This design was run with modified .lib files in place of the original ASAP7 PDK's. Gate delays, capacitances and power were changed (see the excerpt below), so these are not the results of the original ASAP7. The PDK's .lef, .gds and wire RC files are unchanged.

`src/rtl/comp_out_framer.sv`:
```
// comp_out_framer: store-and-forward packet framer for the compressor output.
// Buffers one packet (up to DEPTH 64-bit words) and then emits a header word,
// the payload words and, when COMP_FRAMER_CHK_EN is defined, an XOR trailer.
// Optional feature macro: COMP_FRAMER_CHK_EN (adds the TRL state and checksum).
// Handshake: a beat moves on an edge where valid and ready are both high.
// The sender holds data and flags stable until that edge.
module comp_out_framer #(
    parameter int          DEPTH     = 32,
    parameter logic [15:0] HDR_MAGIC = 16'hA5C3
) (
    input  logic        clk,
    input  logic        rst,
    input  logic [63:0] data_i,
    input  logic        valid_i,
    input  logic        sop_i,
    input  logic        eop_i,
    output logic        ready_o,
    output logic [63:0] data_o,
    output logic        valid_o,
    output logic        sop_o,
    output logic        eop_o,
    input  logic        ready_i,
    output logic [7:0]  seq_o,
    output logic        err_o
);

    localparam int AW = $clog2(DEPTH);
    localparam int CW = AW + 1;
    localparam logic [CW-1:0] FULL = CW'(DEPTH);

    typedef enum logic [2:0] {
        S_IDLE,
        S_FILL,
        S_HDR,
        S_DATA
`ifdef COMP_FRAMER_CHK_EN
        , S_TRL
`endif
    } state_t;

`ifdef COMP_FRAMER_CHK_EN
    localparam logic TFLAG = 1'b1;
`else
    localparam logic TFLAG = 1'b0;
`endif

    state_t        state, state_n;
    logic [CW-1:0] count, count_n;
    logic [CW-1:0] rd_ptr, rd_n;
    logic [7:0]    seq, seq_n;
    logic          err_q, err_n;
    logic          rdy_en;
    logic          wr_en;
    logic [AW-1:0] wr_addr;
    logic          accept;
    logic          last_word;
    logic [6:0]    count_ext;
    logic [63:0]   mem [DEPTH];
`ifdef COMP_FRAMER_CHK_EN
    logic [63:0]   chk, chk_n;
`endif

    // rdy_en keeps ready_o low during reset and lets it rise on the first edge after
    assign ready_o   = rdy_en && ((state == S_IDLE) || (state == S_FILL));
    assign accept    = valid_i && ready_o;
    assign last_word = (rd_ptr == (count - CW'(1)));
    assign count_ext = 7'(count);
    assign seq_o     = seq;
    assign err_o     = err_q;

    // State and control registers; reset drops any packet in progress silently
    always_ff @(posedge clk or posedge rst) begin
        if (rst) begin
            state  <= S_IDLE;
            count  <= '0;
            rd_ptr <= '0;
            seq    <= '0;
            err_q  <= 1'b0;
            rdy_en <= 1'b0;
`ifdef COMP_FRAMER_CHK_EN
            chk    <= '0;
`endif
        end else begin
            state  <= state_n;
            count  <= count_n;
            rd_ptr <= rd_n;
            seq    <= seq_n;
            err_q  <= err_n;
            rdy_en <= 1'b1;
`ifdef COMP_FRAMER_CHK_EN
            chk    <= chk_n;
`endif
        end
    end

    // Packet buffer write port; contents are don't-care after reset
    always_ff @(posedge clk) begin
        if (wr_en) begin
            mem[wr_addr] <= data_i;
        end
    end

    // Next-state logic: fill the buffer, then walk header/payload/trailer
    always_comb begin
        state_n = state;
        count_n = count;
        rd_n    = rd_ptr;
        seq_n   = seq;
        err_n   = 1'b0;
        wr_en   = 1'b0;
        wr_addr = count[AW-1:0];
`ifdef COMP_FRAMER_CHK_EN
        chk_n   = chk;
`endif
        case (state)
            S_IDLE: begin
                // Beats without sop are dropped here without an error
                if (accept && sop_i) begin
                    wr_en   = 1'b1;
                    wr_addr = '0;
                    count_n = CW'(1);
`ifdef COMP_FRAMER_CHK_EN
                    chk_n   = data_i;
`endif
                    state_n = eop_i ? S_HDR : S_FILL;
                end
            end
            S_FILL: begin
                if (accept) begin
                    if (sop_i) begin
                        // New packet start abandons the partial one
                        err_n   = 1'b1;
                        wr_en   = 1'b1;
                        wr_addr = '0;
                        count_n = CW'(1);
`ifdef COMP_FRAMER_CHK_EN
                        chk_n   = data_i;
`endif
                        state_n = eop_i ? S_HDR : S_FILL;
                    end else if (count == FULL) begin
                        // No room for another word: drop the whole packet
                        err_n   = 1'b1;
                        count_n = '0;
                        state_n = S_IDLE;
                    end else begin
                        wr_en   = 1'b1;
                        count_n = count + CW'(1);
`ifdef COMP_FRAMER_CHK_EN
                        chk_n   = chk ^ data_i;
`endif
                        if (eop_i) begin
                            state_n = S_HDR;
                        end
                    end
                end
            end
            S_HDR: begin
                if (ready_i) begin
                    rd_n    = '0;
                    state_n = S_DATA;
                end
            end
            S_DATA: begin
                if (ready_i) begin
                    if (last_word) begin
`ifdef COMP_FRAMER_CHK_EN
                        state_n = S_TRL;
`else
                        seq_n   = seq + 8'd1;
                        count_n = '0;
                        state_n = S_IDLE;
`endif
                    end else begin
                        rd_n = rd_ptr + CW'(1);
                    end
                end
            end
`ifdef COMP_FRAMER_CHK_EN
            S_TRL: begin
                if (ready_i) begin
                    seq_n   = seq + 8'd1;
                    count_n = '0;
                    state_n = S_IDLE;
                end
            end
`endif
            default: state_n = S_IDLE;
        endcase
    end

    // Output mux: purely from registered state so it holds while stalled
    always_comb begin
        valid_o = 1'b0;
        sop_o   = 1'b0;
        eop_o   = 1'b0;
        data_o  = '0;
        case (state)
            S_HDR: begin
                valid_o = 1'b1;
                sop_o   = 1'b1;
                data_o  = {HDR_MAGIC, seq, 33'b0, TFLAG, count_ext[5:0]};
            end
            S_DATA: begin
                valid_o = 1'b1;
                data_o  = mem[rd_ptr[AW-1:0]];
                eop_o   = last_word && !TFLAG;
            end
`ifdef COMP_FRAMER_CHK_EN
            S_TRL: begin
                valid_o = 1'b1;
                eop_o   = 1'b1;
                data_o  = chk;
            end
`endif
            default: ;
        endcase
    end

endmodule

```
`config.mk`:
```
export PLATFORM = asap7
export DESIGN_NAME = comp_out_framer
export DESIGN_NICKNAME = d
export VERILOG_FILES = /design/src/rtl/comp_out_framer.sv
export SDC_FILE = /design/constraint.sdc
export NUM_CORES = 2
export LEC_CHECK = 0
export BC_NLDM_LIB_FILES = /design/modified/asap7sc7p5t_AO_RVT_FF_nldm_211120.lib /design/modified/asap7sc7p5t_INVBUF_RVT_FF_nldm_220122.lib /design/modified/asap7sc7p5t_OA_RVT_FF_nldm_211120.lib /design/modified/asap7sc7p5t_SIMPLE_RVT_FF_nldm_211120.lib /design/modified/asap7sc7p5t_SEQ_RVT_FF_nldm_220123.lib
export BUFFER_PORTS_ARGS = -buffer_cell BUFx2_ASAP7_75t_R
export CORE_ASPECT_RATIO = 1.75
export CORE_MARGIN = 1
export CORE_UTILIZATION = 30
export CORNER = BC
export CTS_CLUSTER_SIZE = 16
export DETAILED_ROUTE_END_ITERATION = 7
export GPL_TIMING_DRIVEN = 0
export MAX_ROUTING_LAYER = M5
export PLACE_DENSITY = 0.5
export SLEW_MARGIN = 40
export SYNTH_ARGS = -nofsm -noshare
export SYNTH_HDL_FRONTEND = slang
export SYNTH_SLANG_ARGS = --single-unit
```
`constraint.sdc`:
```
# times in ps, capacitances in fF
create_clock -name clk -period 370 [get_ports clk]
set_clock_uncertainty 10 [all_clocks]
set_input_delay 18.5 -clock clk [delete_from_list [all_inputs] [get_ports clk]]
set_output_delay 18.5 -clock clk [all_outputs]
set_load 3 [all_outputs]
```
`asap7_excerpts/config.mk`:
```
# From asap7/config.mk (excerpt)
# The design's config.mk overrides what is set with ?=.
export DONT_USE_CELLS          = *x1p*_ASAP7* *xp*_ASAP7*
export DONT_USE_CELLS          += SDF* ICG*
export IO_PLACER_H             ?= M4
export IO_PLACER_V             ?= M5
export MIN_ROUTING_LAYER       ?= M2
export MIN_CLK_ROUTING_LAYER   ?= M4
export MAX_ROUTING_LAYER       ?= M7
```
`asap7_excerpts/tech.lef`:
```
# From asap7/lef/asap7_tech_1x_201209.lef (excerpt)
LAYER M1
  TYPE ROUTING ;
  DIRECTION VERTICAL ;
  PITCH 0.036 ;
  WIDTH 0.018 ;
END M1
LAYER M2
  TYPE ROUTING ;
  DIRECTION HORIZONTAL ;
  WIDTH 0.018 ;
  PITCH 0.045 0.036 ;
END M2
LAYER M3
  TYPE ROUTING ;
  DIRECTION VERTICAL ;
  PITCH 0.036 ;
  WIDTH 0.018 ;
END M3
LAYER M4
  TYPE ROUTING ;
  DIRECTION HORIZONTAL ;
  PITCH 0.048 ;
  WIDTH 0.024 ;
END M4
LAYER M5
  TYPE ROUTING ;
  DIRECTION VERTICAL ;
  PITCH 0.048 ;
  WIDTH 0.024 ;
END M5
LAYER M6
  TYPE ROUTING ;
  DIRECTION HORIZONTAL ;
  PITCH 0.064 ;
  WIDTH 0.032 ;
END M6
LAYER M7
  TYPE ROUTING ;
  DIRECTION VERTICAL ;
  PITCH 0.064 ;
  WIDTH 0.032 ;
  TYPE ROUTING ;
  DIRECTION VERTICAL ;
END M7
# From asap7/lef/asap7sc7p5t_28_R_1x_220121a.lef (excerpt)
SITE asap7sc7p5t
  CLASS CORE ;
  SIZE 0.054 BY 0.270 ;
END asap7sc7p5t
```
`asap7_excerpts/setRC.tcl`:
```
# From asap7/setRC.tcl (excerpt)
# kohm/um and fF/um, for estimates until the routed wires are extracted.
set_layer_rc -layer M2 -resistance 4.62311E-02 -capacitance 1.84542E-01
set_layer_rc -layer M3 -resistance 3.63251E-02 -capacitance 1.53955E-01
set_layer_rc -layer M4 -resistance 2.03083E-02 -capacitance 1.89434E-01
set_layer_rc -layer M5 -resistance 1.93005E-02 -capacitance 1.71593E-01
set_layer_rc -layer M6 -resistance 1.18619E-02 -capacitance 1.76146E-01
set_layer_rc -layer M7 -resistance 1.25311E-02 -capacitance 1.47030E-01
set_wire_rc -signal -resistance 3.23151E-02 -capacitance 1.73323E-01
set_wire_rc -clock -resistance 5.13971E-02 -capacitance 1.44549E-01
```
`asap7_excerpts/modified/cells.lib`:
```
/* Modified .lib (not the original ASAP7 values) */
/* An excerpt, not the whole library; the values are the modified ones that the flow read. Cells:
   for some kinds of gate, the type with the most instances after synthesis. It also covers part of
   the worst setup path after synthesis. Some of that path's arcs have their delay table, with only
   the index points near the path's slews and loads. Where several tables fit an arc's edges, the
   slowest sets its delay; tables that set no delay on this path are left out. The other tables are
   samples, cut to their first index points. All files have the units and conditions of the first.
   Everything else is left out. */
/* /design/modified/asap7sc7p5t_AO_RVT_FF_nldm_211120.lib (modified) */
library (asap7sc7p5t_AO_RVT_FF_nldm_211120) {
  delay_model : table_lookup;
  capacitive_load_unit (1,ff);
  leakage_power_unit : "1pW";
  time_unit : "1ps";
  voltage_unit : "1V";
  nom_voltage : 0.77;
  lu_table_template (delay_template_7x7_x1) {
    variable_1 : input_net_transition;
    variable_2 : total_output_net_capacitance;
  }
  power_lut_template (power_template_7x7_x1) {
    variable_1 : input_transition_time;
    variable_2 : total_output_net_capacitance;
  }
  cell (AO21x1_ASAP7_75t_R) {
    area : 0.08748;
    leakage_power () {
      value : 141.066;
    }
    pin (Y) {
      direction : output;
      function : "(A1 * A2) + (B)";
      internal_power () {
        related_pin : "B";
        when : "(!A1 * !A2)";
        rise_power (power_template_7x7_x1) {
          index_1 ("5, 10");
          index_2 ("0.72, 1.44, 2.88");
          values ( \
            "0.0847028, 0.0886876, 0.0921434", \
            "0.0806358, 0.0839147, 0.0874915" \
          );
        }
      }
    }
    pin (A1) {
      direction : input;
      capacitance : 0.75021;
      rise_capacitance : 0.75021;
      fall_capacitance : 0.740032;
    }
    pin (A2) {
      direction : input;
      capacitance : 0.767349;
      rise_capacitance : 0.767349;
      fall_capacitance : 0.767141;
    }
    pin (B) {
      direction : input;
      capacitance : 0.7677;
      rise_capacitance : 0.75845;
      fall_capacitance : 0.7677;
    }
  }
  cell (AOI211x1_ASAP7_75t_R) {
    area : 0.17496;
    pin (Y) {
      direction : output;
      function : "(!A1 * !B * !C) + (!A2 * !B * !C)";
      timing () {
        related_pin : "C";
        timing_sense : negative_unate;
        timing_type : combinational;
        when : "(!A1 * A2 * !B)";
        cell_rise (delay_template_7x7_x1) {
          index_1 ("5, 10, 20, 40");
          index_2 ("2.88, 5.76, 11.52");
          values ( \
            "17.8645, 29.3221, 52.1512", \
            "19.2778, 30.7843, 53.6403", \
            "22.3019, 33.7608, 56.6805", \
            "28.0826, 40.1266, 62.9907" \
          );
        }
      }
    }
    pin (A1) {
      direction : input;
      capacitance : 1.10808;
      rise_capacitance : 1.09759;
      fall_capacitance : 1.10808;
    }
    pin (A2) {
      direction : input;
      capacitance : 1.20637;
      rise_capacitance : 1.18724;
      fall_capacitance : 1.20637;
    }
    pin (B) {
      direction : input;
      capacitance : 1.17984;
      rise_capacitance : 1.1601;
      fall_capacitance : 1.17984;
    }
    pin (C) {
      direction : input;
      capacitance : 1.28221;
      rise_capacitance : 1.28221;
      fall_capacitance : 1.28022;
    }
  }
}
/* /design/modified/asap7sc7p5t_INVBUF_RVT_FF_nldm_220122.lib (modified) */
library (asap7sc7p5t_INVBUF_RVT_FF_nldm_211120) {
  lu_table_template (delay_template_7x7_x1) {
    variable_1 : input_net_transition;
    variable_2 : total_output_net_capacitance;
  }
  cell (BUFx2_ASAP7_75t_R) {
    area : 0.0729;
    leakage_power () {
      value : 162.65;
    }
    pin (Y) {
      direction : output;
      function : "A";
    }
    pin (A) {
      direction : input;
      capacitance : 0.69245;
      rise_capacitance : 0.69245;
      fall_capacitance : 0.692047;
    }
  }
  cell (BUFx6f_ASAP7_75t_R) {
    area : 0.1458;
    pin (Y) {
      direction : output;
      function : "A";
      timing () {
        related_pin : "A";
        timing_sense : positive_unate;
        timing_type : combinational;
        cell_rise (delay_template_7x7_x1) {
          index_1 ("10, 20, 40");
          index_2 ("5.76, 11.52, 23.04");
          values ( \
            "15.7454, 18.9195, 24.7978", \
            "18.5301, 21.7179, 27.6319", \
            "22.3681, 25.6358, 31.5478" \
          );
        }
      }
    }
    pin (A) {
      direction : input;
      capacitance : 1.59979;
      rise_capacitance : 1.59979;
      fall_capacitance : 1.59554;
    }
  }
  cell (INVx1_ASAP7_75t_R) {
    area : 0.04374;
    leakage_power () {
      value : 47.2935;
    }
    pin (Y) {
      direction : output;
      function : "!A";
      timing () {
        related_pin : "A";
        timing_sense : negative_unate;
        timing_type : combinational;
        cell_rise (delay_template_7x7_x1) {
          index_1 ("5, 10, 20");
          index_2 ("0.72, 1.44, 2.88");
          values ( \
            "5.50842, 7.60293, 11.7043", \
            "7.07598, 9.38648, 13.4694", \
            "9.29438, 12.3634, 17.1995" \
          );
        }
      }
    }
    pin (A) {
      direction : input;
      capacitance : 0.676879;
      rise_capacitance : 0.676841;
      fall_capacitance : 0.676879;
    }
  }
}
/* /design/modified/asap7sc7p5t_OA_RVT_FF_nldm_211120.lib (modified) */
library (asap7sc7p5t_OA_RVT_FF_nldm_211120) {
  lu_table_template (delay_template_7x7_x1) {
    variable_1 : input_net_transition;
    variable_2 : total_output_net_capacitance;
  }
  power_lut_template (power_template_7x7_x1) {
    variable_1 : input_transition_time;
    variable_2 : total_output_net_capacitance;
  }
  cell (OA21x2_ASAP7_75t_R) {
    area : 0.10206;
    leakage_power () {
      value : 239.154;
    }
    pin (Y) {
      direction : output;
      function : "(A1 * B) + (A2 * B)";
      timing () {
        related_pin : "A1";
        timing_sense : positive_unate;
        timing_type : combinational;
        cell_rise (delay_template_7x7_x1) {
          index_1 ("5, 10");
          index_2 ("1.44, 2.88, 5.76");
          values ( \
            "14.6755, 17.05, 21.1172", \
            "16.0468, 18.4218, 22.4859" \
          );
        }
      }
      internal_power () {
        related_pin : "B";
        when : "(!A1 * A2)";
        rise_power (power_template_7x7_x1) {
          index_1 ("5, 10");
          index_2 ("1.44, 2.88, 5.76");
          values ( \
            "0.119394, 0.124919, 0.131076", \
            "0.11615, 0.121308, 0.127793" \
          );
        }
      }
    }
    pin (A1) {
      direction : input;
      capacitance : 0.680193;
      rise_capacitance : 0.671132;
      fall_capacitance : 0.680193;
    }
    pin (A2) {
      direction : input;
      capacitance : 0.713339;
      rise_capacitance : 0.713339;
      fall_capacitance : 0.713263;
    }
    pin (B) {
      direction : input;
      capacitance : 0.699953;
      rise_capacitance : 0.699953;
      fall_capacitance : 0.692177;
    }
  }
}
/* /design/modified/asap7sc7p5t_SIMPLE_RVT_FF_nldm_211120.lib (modified) */
library (asap7sc7p5t_SIMPLE_RVT_FF_nldm_250407) {
  lu_table_template (delay_template_7x7) {
    variable_1 : input_net_transition;
    variable_2 : total_output_net_capacitance;
  }
  cell (AND2x2_ASAP7_75t_R) {
    area : 0.08748;
    cell_leakage_power : 191.918;
    leakage_power () {
      value : 191.918;
    }
    pin (Y) {
      direction : output;
      function : "(A * B)";
    }
    pin (A) {
      direction : input;
      capacitance : 0.650356;
      rise_capacitance : 0.650356;
      fall_capacitance : 0.637371;
    }
    pin (B) {
      direction : input;
      capacitance : 0.663563;
      rise_capacitance : 0.66256;
      fall_capacitance : 0.663563;
    }
  }
  cell (AND2x4_ASAP7_75t_R) {
    area : 0.1458;
    pin (Y) {
      direction : output;
      function : "(A * B)";
      timing () {
        related_pin : "B";
        timing_sense : positive_unate;
        timing_type : combinational;
        cell_rise (delay_template_7x7) {
          index_1 ("10, 20, 40");
          index_2 ("2.88, 5.76");
          values ( \
            "23.7246, 27.5376", \
            "27.6693, 31.5047", \
            "32.7965, 36.6854" \
          );
        }
      }
    }
    pin (A) {
      direction : input;
      capacitance : 1.29753;
      rise_capacitance : 1.29753;
      fall_capacitance : 1.27153;
    }
    pin (B) {
      direction : input;
      capacitance : 1.25039;
      rise_capacitance : 1.24818;
      fall_capacitance : 1.25039;
    }
  }
  cell (NAND2x1_ASAP7_75t_R) {
    area : 0.08748;
    cell_leakage_power : 103.692;
    leakage_power () {
      value : 103.692;
    }
    pin (Y) {
      direction : output;
      function : "(!A) + (!B)";
      timing () {
        related_pin : "A";
        timing_sense : negative_unate;
        timing_type : combinational;
        cell_rise (delay_template_7x7) {
          index_1 ("5, 10");
          index_2 ("0.72, 1.44, 2.88");
          values ( \
            "11.9426, 15.0261, 21.0199", \
            "14.4667, 17.5686, 23.6033" \
          );
        }
      }
    }
    pin (A) {
      direction : input;
      capacitance : 0.981872;
      rise_capacitance : 0.981872;
      fall_capacitance : 0.951232;
    }
    pin (B) {
      direction : input;
      capacitance : 0.9833;
      rise_capacitance : 0.981835;
      fall_capacitance : 0.9833;
    }
  }
  cell (NOR2x1_ASAP7_75t_R) {
    area : 0.08748;
    cell_leakage_power : 59.6348;
    leakage_power () {
      value : 59.6348;
    }
    pin (Y) {
      direction : output;
      function : "(!A * !B)";
      timing () {
        related_pin : "A";
        timing_sense : negative_unate;
        timing_type : combinational;
        cell_rise (delay_template_7x7) {
          index_1 ("5, 10");
          index_2 ("0.72, 1.44");
          values ( \
            "6.72714, 8.60009", \
            "7.93548, 9.86821" \
          );
        }
      }
    }
    pin (A) {
      direction : input;
      capacitance : 1.44896;
      rise_capacitance : 1.40016;
      fall_capacitance : 1.44896;
    }
    pin (B) {
      direction : input;
      capacitance : 1.46857;
      rise_capacitance : 1.46857;
      fall_capacitance : 1.46597;
    }
  }
  cell (OR3x1_ASAP7_75t_R) {
    area : 0.08748;
    cell_leakage_power : 190.025;
    leakage_power () {
      value : 190.025;
    }
    pin (Y) {
      direction : output;
      function : "(A) + (B) + (C)";
      timing () {
        related_pin : "A";
        timing_sense : positive_unate;
        timing_type : combinational;
        cell_rise (delay_template_7x7) {
          index_1 ("5, 10, 20");
          index_2 ("0.72, 1.44, 2.88");
          values ( \
            "9.18669, 11.1008, 14.6885", \
            "10.4808, 12.3974, 15.992", \
            "12.2485, 14.1927, 17.8365" \
          );
        }
      }
    }
    pin (A) {
      direction : input;
      capacitance : 0.745212;
      rise_capacitance : 0.745212;
      fall_capacitance : 0.743812;
    }
    pin (B) {
      direction : input;
      capacitance : 0.699033;
      rise_capacitance : 0.685664;
      fall_capacitance : 0.699033;
    }
    pin (C) {
      direction : input;
      capacitance : 0.736746;
      rise_capacitance : 0.721806;
      fall_capacitance : 0.736746;
    }
  }
  cell (TIEHIx1_ASAP7_75t_R) {
    area : 0.04374;
    cell_leakage_power : 1.25403;
    leakage_power () {
      value : 1.25403;
    }
    pin (H) {
      direction : output;
      function : "1";
    }
  }
  cell (XNOR2x2_ASAP7_75t_R) {
    area : 0.16038;
    cell_leakage_power : 239.266;
    leakage_power () {
      value : 239.266;
    }
    pin (Y) {
      direction : output;
      function : "(A * B) + (!A * !B)";
      timing () {
        related_pin : "A";
        timing_sense : negative_unate;
        timing_type : combinational;
        when : "!B";
        cell_fall (delay_template_7x7) {
          index_1 ("10, 20, 40, 80");
          index_2 ("1.44, 2.88");
          values ( \
            "35.1499, 38.6542", \
            "38.3974, 41.8864", \
            "42.8055, 46.2949", \
            "48.8584, 52.3406" \
          );
        }
      }
    }
    pin (A) {
      direction : input;
      capacitance : 1.20129;
      rise_capacitance : 1.19417;
      fall_capacitance : 1.20129;
    }
    pin (B) {
      direction : input;
      capacitance : 1.12592;
      rise_capacitance : 1.12592;
      fall_capacitance : 1.01922;
    }
  }
}
/* /design/modified/asap7sc7p5t_SEQ_RVT_FF_nldm_220123.lib (modified) */
library (asap7sc7p5t_SEQ_RVT_FF_nldm_220123) {
  lu_table_template (delay_template_7x7) {
    variable_1 : input_net_transition;
    variable_2 : total_output_net_capacitance;
  }
  power_lut_template (passive_power_template_7x1) {
    variable_1 : input_transition_time;
  }
  cell (DFFASRHQNx1_ASAP7_75t_R) {
    area : 0.37908;
    pin (QN) {
      direction : output;
      function : "IQN";
      timing () {
        related_pin : "CLK";
        timing_sense : non_unate;
        timing_type : rising_edge;
        cell_rise (delay_template_7x7) {
          index_1 ("5, 10, 20");
          index_2 ("2.88, 5.76, 11.52");
          values ( \
            "75.4778, 91.2529, 118.088", \
            "77.9684, 93.7403, 120.635", \
            "82.382, 98.1588, 125.044" \
          );
        }
      }
    }
    pin (CLK) {
      direction : input;
      capacitance : 0.513215;
      rise_capacitance : 0.513215;
      fall_capacitance : 0.513017;
    }
    pin (D) {
      direction : input;
      capacitance : 0.635898;
      rise_capacitance : 0.635898;
      fall_capacitance : 0.632921;
    }
    pin (RESETN) {
      direction : input;
      capacitance : 0.818967;
      rise_capacitance : 0.818967;
      fall_capacitance : 0.816309;
    }
    pin (SETN) {
      direction : input;
      capacitance : 1.18775;
      rise_capacitance : 1.18535;
      fall_capacitance : 1.18775;
    }
    ff (IQN,IQNN) {
      clear : "!SETN";
      clocked_on : "CLK";
      next_state : "!D";
      preset : "!RESETN";
    }
  }
  cell (DFFHQNx1_ASAP7_75t_R) {
    area : 0.2916;
    leakage_power () {
      value : 213.991;
    }
    pin (QN) {
      direction : output;
      function : "IQN";
    }
    pin (CLK) {
      direction : input;
      capacitance : 0.53245;
      rise_capacitance : 0.527798;
      fall_capacitance : 0.53245;
      internal_power () {
        when : "(!D * !QN)";
        fall_power (passive_power_template_7x1) {
          index_1 ("5, 10");
          values ( \
            "0.58395, 0.579237" \
          );
        }
      }
    }
    pin (D) {
      direction : input;
      capacitance : 0.633777;
      rise_capacitance : 0.633777;
      fall_capacitance : 0.631641;
    }
    ff (IQN,IQNN) {
      clocked_on : "CLK";
      next_state : "!D";
    }
  }
}
```
# results with the modified .lib
=== After elaboration in Yosys (flattened, before gate mapping) ===
Memory sizes are Yosys's and may differ from the RTL's.
Index checks and enable logic that the tools add are counted.

* Add/subtract/negate cells: 4
* Equal/unequal tests: 12
* Muxes and demuxes: 40
* Reductions and logical operators: 12

{| class="wikitable"
|+ Operators with widths
! operator !! count
|-
| 64-bit case mux with 2 select lines || 1
|-
| 6-bit two-way mux || 9
|-
| 3-bit two-way mux || 8
|-
| 6-bit case mux with 3 select lines || 1
|-
| 5-bit two-way mux || 3
|-
| 1-bit two-way mux || 13
|-
| 6-bit by 1-bit adder with 6-bit output, second input constant || 2
|-
| 3-bit case mux with 4 select lines || 1
|-
| 6-bit case mux with 2 select lines || 1
|-
| 2-bit != test, second input constant || 5
|-
| 5-bit case mux with 2 select lines || 1
|-
| 8-bit by 1-bit adder with 8-bit output, second input constant || 1
|-
| 3-bit by 2-bit equality test with 1-bit output, second input constant || 2
|-
| 6-bit equality test || 1
|-
| 6-bit equality test, second input constant || 1
|-
| 6-bit AND reduction || 1
|-
| 6-bit by 1-bit subtractor with 6-bit output, second input constant || 1
|-
| 5-bit AND reduction || 1
|-
| 4-bit by 3-bit != test with 1-bit output, second input constant || 1
|-
| 4-bit AND reduction || 1
|-
| 3-bit by 1-bit equality test with 1-bit output, second input constant || 1
|-
| 1-bit logical AND || 3
|-
| 3-bit logical NOT || 1
|-
| 3-bit AND reduction || 1
|-
| other kinds (7) || 7
|}

* Flip-flop bits (word level): 25
* Bits in writable memories: 2,048
* Input bits: 70
* Output and inout bits: 77
* Word-level logic and storage cells: 75
* Memories kept: 1

{| class="wikitable"
|+ Memories
! memory !! words !! bits a word !! rd ports !! clocked after Yosys merged registers in !! write ports !! RTL line !! source
|-
| mem || 32 || 64 || 1 || 0 || 1 || 58 || <nowiki>logic [63:0] mem [DEPTH];</nowiki>
|}

=== Longest topological paths before layout ===
* Word-level depth: 9
* Gate-level depth with buffers: 10
* Depth with buffers taken out: 6

=== Worst setup path before layout ===
No wires, ideal clock.

* Path kind: reg-to-reg
* Start point: reg count[3]
* End point: reg seq[0], in the netlist seq_o[0]
* Setup time: 28.0 ps
* Data arrival time: 326.5 ps
* Data required time: 332.0 ps
* Setup slack: 5.6 ps
* Cell stages (with the launch flop): 8
* Buffers on the path: 1
* Clock period less this slack: 364.4 ps
* Path through: DFFASRHQNx1 > AND5x1 > XNOR2x2 > AOI211x1 > AND3x1 > BUFx6f > AND2x4 > XNOR2x1

* Cells in the longest elaborated chain, start to end: 3

{| class="wikitable"
|+ Ends and longest elaborated chain
! element !! RTL line !! source
|-
| start, declared || 48 || <nowiki>logic [CW-1:0] count, count_n;</nowiki>
|-
| start signal, assigned || 85 || <nowiki>count <= count_n;</nowiki>
|-
| 6-bit by 1-bit subtractor with 6-bit output || 66 || <nowiki>assign last_word = (rd_ptr == (count - CW'(1)));</nowiki>
|-
| 6-bit equality test || 66 ||
|-
| 3-bit AND reduction (no line) || - ||
|-
| end signal, assigned || 87 || <nowiki>seq <= seq_n;</nowiki>
|-
| end, declared || 50 || <nowiki>logic [7:0] seq, seq_n;</nowiki>
|}

No other way between the ends.
A chain may end at the register's enable or synchronous reset.

=== Worst setup path in the final report ===
* Start point: reg rd_ptr[1]
* End point: out data_o[3]

* Cells in the longest elaborated chain, start to end: 2

{| class="wikitable"
|+ Ends and longest elaborated chain
! element !! RTL line !! source
|-
| start, declared || 49 || <nowiki>logic [CW-1:0] rd_ptr, rd_n;</nowiki>
|-
| start signal, assigned || 86 || <nowiki>rd_ptr <= rd_n;</nowiki>
|-
| memory read 32 x 64 bit || - ||
|-
| 64-bit case mux with 2 select lines || 197 || <nowiki>case (state)</nowiki>
|-
| end, declared || 18 || <nowiki>output logic [63:0] data_o,</nowiki>
|}

No other way between the ends.

=== Cells and area after synthesis, for the excerpt's cell types ===
{| class="wikitable"
|+ Cells by type
! cell !! count !! total area (um^2)
|-
| DFFHQNx1 || 2,048 || 597.197
|-
| AO21x1 || 1,978 || 173.035
|-
| NAND2x1 || 1,103 || 96.490
|-
| OA21x2 || 1,102 || 112.470
|-
| NOR2x1 || 1,012 || 88.530
|-
| BUFx2 || 895 || 65.246
|-
| AND2x2 || 521 || 45.577
|-
| INVx1 || 66 || 2.887
|-
| OR3x1 || 36 || 3.149
|-
| DFFASRHQNx1 || 24 || 9.098
|-
| XNOR2x2 || 13 || 2.085
|-
| BUFx6f || 10 || 1.458
|-
| AOI211x1 || 1 || 0.175
|-
| AND2x4 || 1 || 0.146
|-
| TIEHIx1 || 1 || 0.044
|-
| types not in the excerpt (33) || 1,106 || 142.038
|-
| total || 9,917 || 1,339.625
|}

=== Cell delays on the worst setup path before layout ===
No wires, ideal clock.

* Path kind: reg-to-reg
* Clock arrival at the launching flip-flop: 0.0 ps

{| class="wikitable"
|+ Arcs
! cell !! arc !! edge in and out !! slew at the input (ps) !! fanout !! load capacitance (fF) !! arc delay (ps) !! arrival at the output (ps)
|-
| DFFASRHQNx1 || CLK -> QN || rise -> rise || 0.0 || 5 || 6.98 || 94.4 || 94.4
|-
| AND5x1 || D -> Y || rise -> rise || 82.7 || 2 || 1.94 || 60.6 || 155.1
|-
| XNOR2x2 || A -> Y || rise -> fall || 31.2 || 2 || 2.42 || 43.2 || 198.3
|-
| AOI211x1 || C -> Y || fall -> rise || 15.4 || 3 || 3.26 || 22.5 || 220.8
|-
| AND3x1 || B -> Y || rise -> rise || 38.2 || 1 || 1.60 || 38.6 || 259.3
|-
| BUFx6f || A -> Y || rise -> rise || 22.6 || 4 || 7.90 || 20.2 || 279.6
|-
| AND2x4 || B -> Y || rise -> rise || 12.7 || 2 || 3.37 || 25.4 || 305.0
|-
| XNOR2x1 || B -> Y || rise -> rise || 14.1 || 1 || 0.64 || 21.5 || 326.5
|}

* Data arrival time: 326.5 ps
* Data required time: 332.0 ps
* Setup slack: 5.6 ps

# results with the modified .lib
==> Implementation_results.wiki <==
{| class="wikitable"
! Metric !! Value
|-
| Count of fill cells added during filler insertion || 20400
|-
| Final cell utilization of the core || 34.2%
|-
| Total Die Area || 4750 um^2
|-
| CP Data Arrival Time || between 500 and 600 ps
|-
| Result of the run || finished with violations
|-
| Number of synthesis warnings || 1
|-
| Worst min-delay path category || in -> reg
|-
| CTS tree || done
|-
| Die X || 52.5 um
|-
| Type of origin of the critical path || register
|-
| Leak || 1760 nW
|-
| Initial Util || 30.1%
|-
| Synth async-reset ratio || 1.16%
|-
| Largest net degree at the start of global routing || 18
|-
| Post-CTS clock slew at the launch and capture registers of the worst setup and hold paths || 14 ps
|-
| Remaining global-route overflow || 0
|-
| Smallest hold slack || 25.5 ps
|-
| Critical path peak fanout || 7
|-
| Setup violations, final || 2111
|-
| Leading cell type in the layout, fill and taps excluded || DFFHQNx1
|-
| Ant. Diodes || 0
|-
| Final number of hold-violating endpoints || 0
|-
| Post-route DRC || 0
|-
| Source-to-sink clock delay at the later pin of the worst-skew pair || 128 ps
|-
| Iteration count of the initial detailed-routing pass || 6
|-
| Drt via density || 8.98
|-
| Die Ht || 90.4 um
|-
| Worst EP required || approximately 340 ps
|-
| Sequential cell area || 606 um^2
|-
| Mapped Area || 1340 um^2
|-
| Worst slew pin tran || 151 ps
|-
| Number of nets in the layout || 11100
|-
| Maximum vdd ir drop || 0.00965 V
|-
| Detailed-route wire length per cell || 5.05 um
|-
| RePlAce Congestion || 0.771
|-
| Post-route fraction of the period consumed by the critical path || 144%
|-
| Share of layout cells above drive strength 1 || a little over a third
|-
| Area share of the largest cell type after synthesis || 44.6%
|-
| Post-synthesis sequential area ratio || about 45%
|-
| Headroom to the max-slew limit || a little over half
|-
| Wire length of the first global-routing pass || slightly below 80000 um
|-
| Total power divided by cell area || 15900 nW/um^2
|-
| Number of nets with antenna violations after routing || 0
|-
| Clk root buf || BUFx24
|-
| Highest-count cells in the layout ignoring fill and taps || 2048 x DFFHQNx1, 1975 x AO21x1, 1513 x BUFx2, 1102 x NAND2x1, 1102 x OA21x2
|-
| Cell types with the largest area share after synthesis || DFFHQNx1 45%, AO21x1 13%, OA21x2 8.4%, NAND2x1 7.2%, NOR2x1 6.6%
|-
| Number of levels the H-tree was split into || 4
|-
| Dominant cell type by area after synthesis || DFFHQNx1
|-
| Violations in the final reports || negative setup slack
|-
| Crit path setup slack, layout || -164 ps
|-
| Number of different library cells in the post-synthesis netlist || 48
|-
| Post-synthesis average cell area || 0.135 um^2
|-
| Number of instances in the synthesized netlist || 9917
|-
| Number of placed I/O pins || 147
|-
| Unrepaired setup endpoints after global routing || true
|-
| Worst setup path category || reg -> out
|-
| Flop-to-flop setup slack || -104 ps
|-
| Largest buffer count on any clock path || 4
|-
| Crit end category || primary output
|-
| Via count of the first global-routing pass || 90000
|-
| Total wirelength of the detailed-routed design || about 61000 um
|-
| Number of vias after detailed routing || 108000
|-
| Max Freq || 1870 MHz
|-
| Clock sink count || 2072
|-
| DR iter-0 viols || 2261
|-
| Setup slack at placement || -132 ps
|-
| Multi-input combinational cell area || 652 um^2
|-
| Total global routing track utilization || approximately a fifth
|-
| Count of standard-cell rows || approximately 330
|-
| Core footprint || 4450 um^2
|-
| Pins over their slew limit || 0
|-
| DPL Wire Length || 45900 um
|-
| Syn-to-layout area delta || 13.5%
|-
| Number of max-cap violations || 0
|-
| Most common flop cell mapped by yosys || DFFHQNx1
|-
| CTS buffer count || 155
|-
| Count of buffers from port buffering || 144
|-
| Number of synthesized register bits || 2072
|-
| Minimum clock period after layout || ~530 ps
|}
[routing by layer]
metal	global-route usage, %	vias up	wire length (um)
M1	-	36100	-
M2	26.0	63200	18200
M3	35.3	7284	33500
M4	2.13	1059	4190
M5	6.68	0	4690
M6	-	0	0
M7	-	-	0
[path summary, 6_finish.rpt]
check / from / depth (start not counted) / end
max: rd_ptr[1] / 11 / data_o[3]
min: data_i[48] / 12 / mem[0][48]
max reg2reg: count[3] / 9 / mem[30][53]
min reg2reg: mem[25][31] / 2 / mem[25][31]
max in group asynchronous: rst / 16 / count[4]
min in group asynchronous: rst / 14 / seq_o[2]
[power by group]
group	internal, mW	switching [mW]
clock network	4.29	3.50
logic	2.49	6.78
registers	7.02	0.184
total	13.8	10.5
[synth_stat cells (6+ instances only)]
| cell | count |
|---|---|
| AND2x2 | 521 |
| AND3x1 | 26 |
| AND4x1 | 12 |
| AO21x1 | 1978 |
| AO221x1 | 318 |
| AO222x2 | 16 |
| AO22x1 | 125 |
| AO32x1 | 89 |
| AOI21x1 | 59 |
| AOI221x1 | 8 |
| AOI22x1 | 16 |
| BUFx12f | 6 |
| BUFx2 | 895 |
| BUFx3 | 101 |
| BUFx4f | 30 |
| BUFx6f | 10 |
| DFFASRHQNx1 | 24 |
| DFFHQNx1 | 2048 |
| INVx1 | 66 |
| NAND2x1 | 1103 |
| NAND3x1 | 43 |
| NOR2x1 | 1012 |
| OA211x2 | 157 |
| OA21x2 | 1102 |
| OAI21x1 | 37 |
| OAI22x1 | 14 |
| OR2x2 | 10 |
| OR3x1 | 36 |
| OR4x1 | 13 |
| XNOR2x2 | 13 |
[cells by family after synthesis]
kind of cell / count (synthesis) / share of synthesized area (%)
flip-flops: 2072 / 45.3
AND/OR/NAND/NOR: 2793 / 18.6
other: 1 / 0.00327
XOR/XNOR: 16 / 0.194
buffers and inverters: 1112 / 6.25
AO/OA/AOI/OAI: 3923 / 29.7
[metrics by stage]
step	TNS [ps]	cells	instance area, um^2	total power [mW]
2_1_floorplan	0	9941	1340	12.3
3_3_place_gp	-93433	11100	1380	15.7
3_5_place_dp	-96731	11100	1380	15.7
4_1_cts	-95975	12000	1510	23.9
5_1_grt	-108362	12000	1520	24.6
6_report	-104622	12000	1520	24.3
[area by class of cell]
cell class / instances / area share (%)
Buffer: 1042 / 5.96
Clock buffer: 156 / 4.49
Clock inverter: 12 / 0.137
Inverter: 69 / 0.223
Multi-Input combinational cell: 6732 / 42.9
Sequential cell: 2072 / 39.9
Tap cell: 983 / 1.88
Tie cell: 25 / 0.0719
Timing Repair Buffer: 896 / 4.50
[registers in the layout, indices dropped and copies added, names as in the netlist]
name,flops
count,6
err_o,1
mem,2048
rd_ptr,6
rdy_en,1
seq_o,8
state,2
[what timing repair did]
action | in CTS | in global routing
hold buffers | 699 | 0
pin swaps | 37 | 61
setup buffers | 30 | 15
gates cloned | 3 | 3
hold endpoints to repair | 2095 | 0
endpoints found under the setup margin | 2088 | 2125
gates resized for setup | 363 | 152
[critical path, cell delays in order, from the launching register on]
cell and delay (ps):
DFFASRHQNx1 66, BUFx5 28, INVx4 10, AND2x4 30, BUFx12f 22, BUFx12f 19
BUFx12f 20, AO222x2 49, OAI22x1 13, OA211x2 27, AO221x1 25, BUFx3 20
No activity file was read; power rests on OpenSTA's default activity.
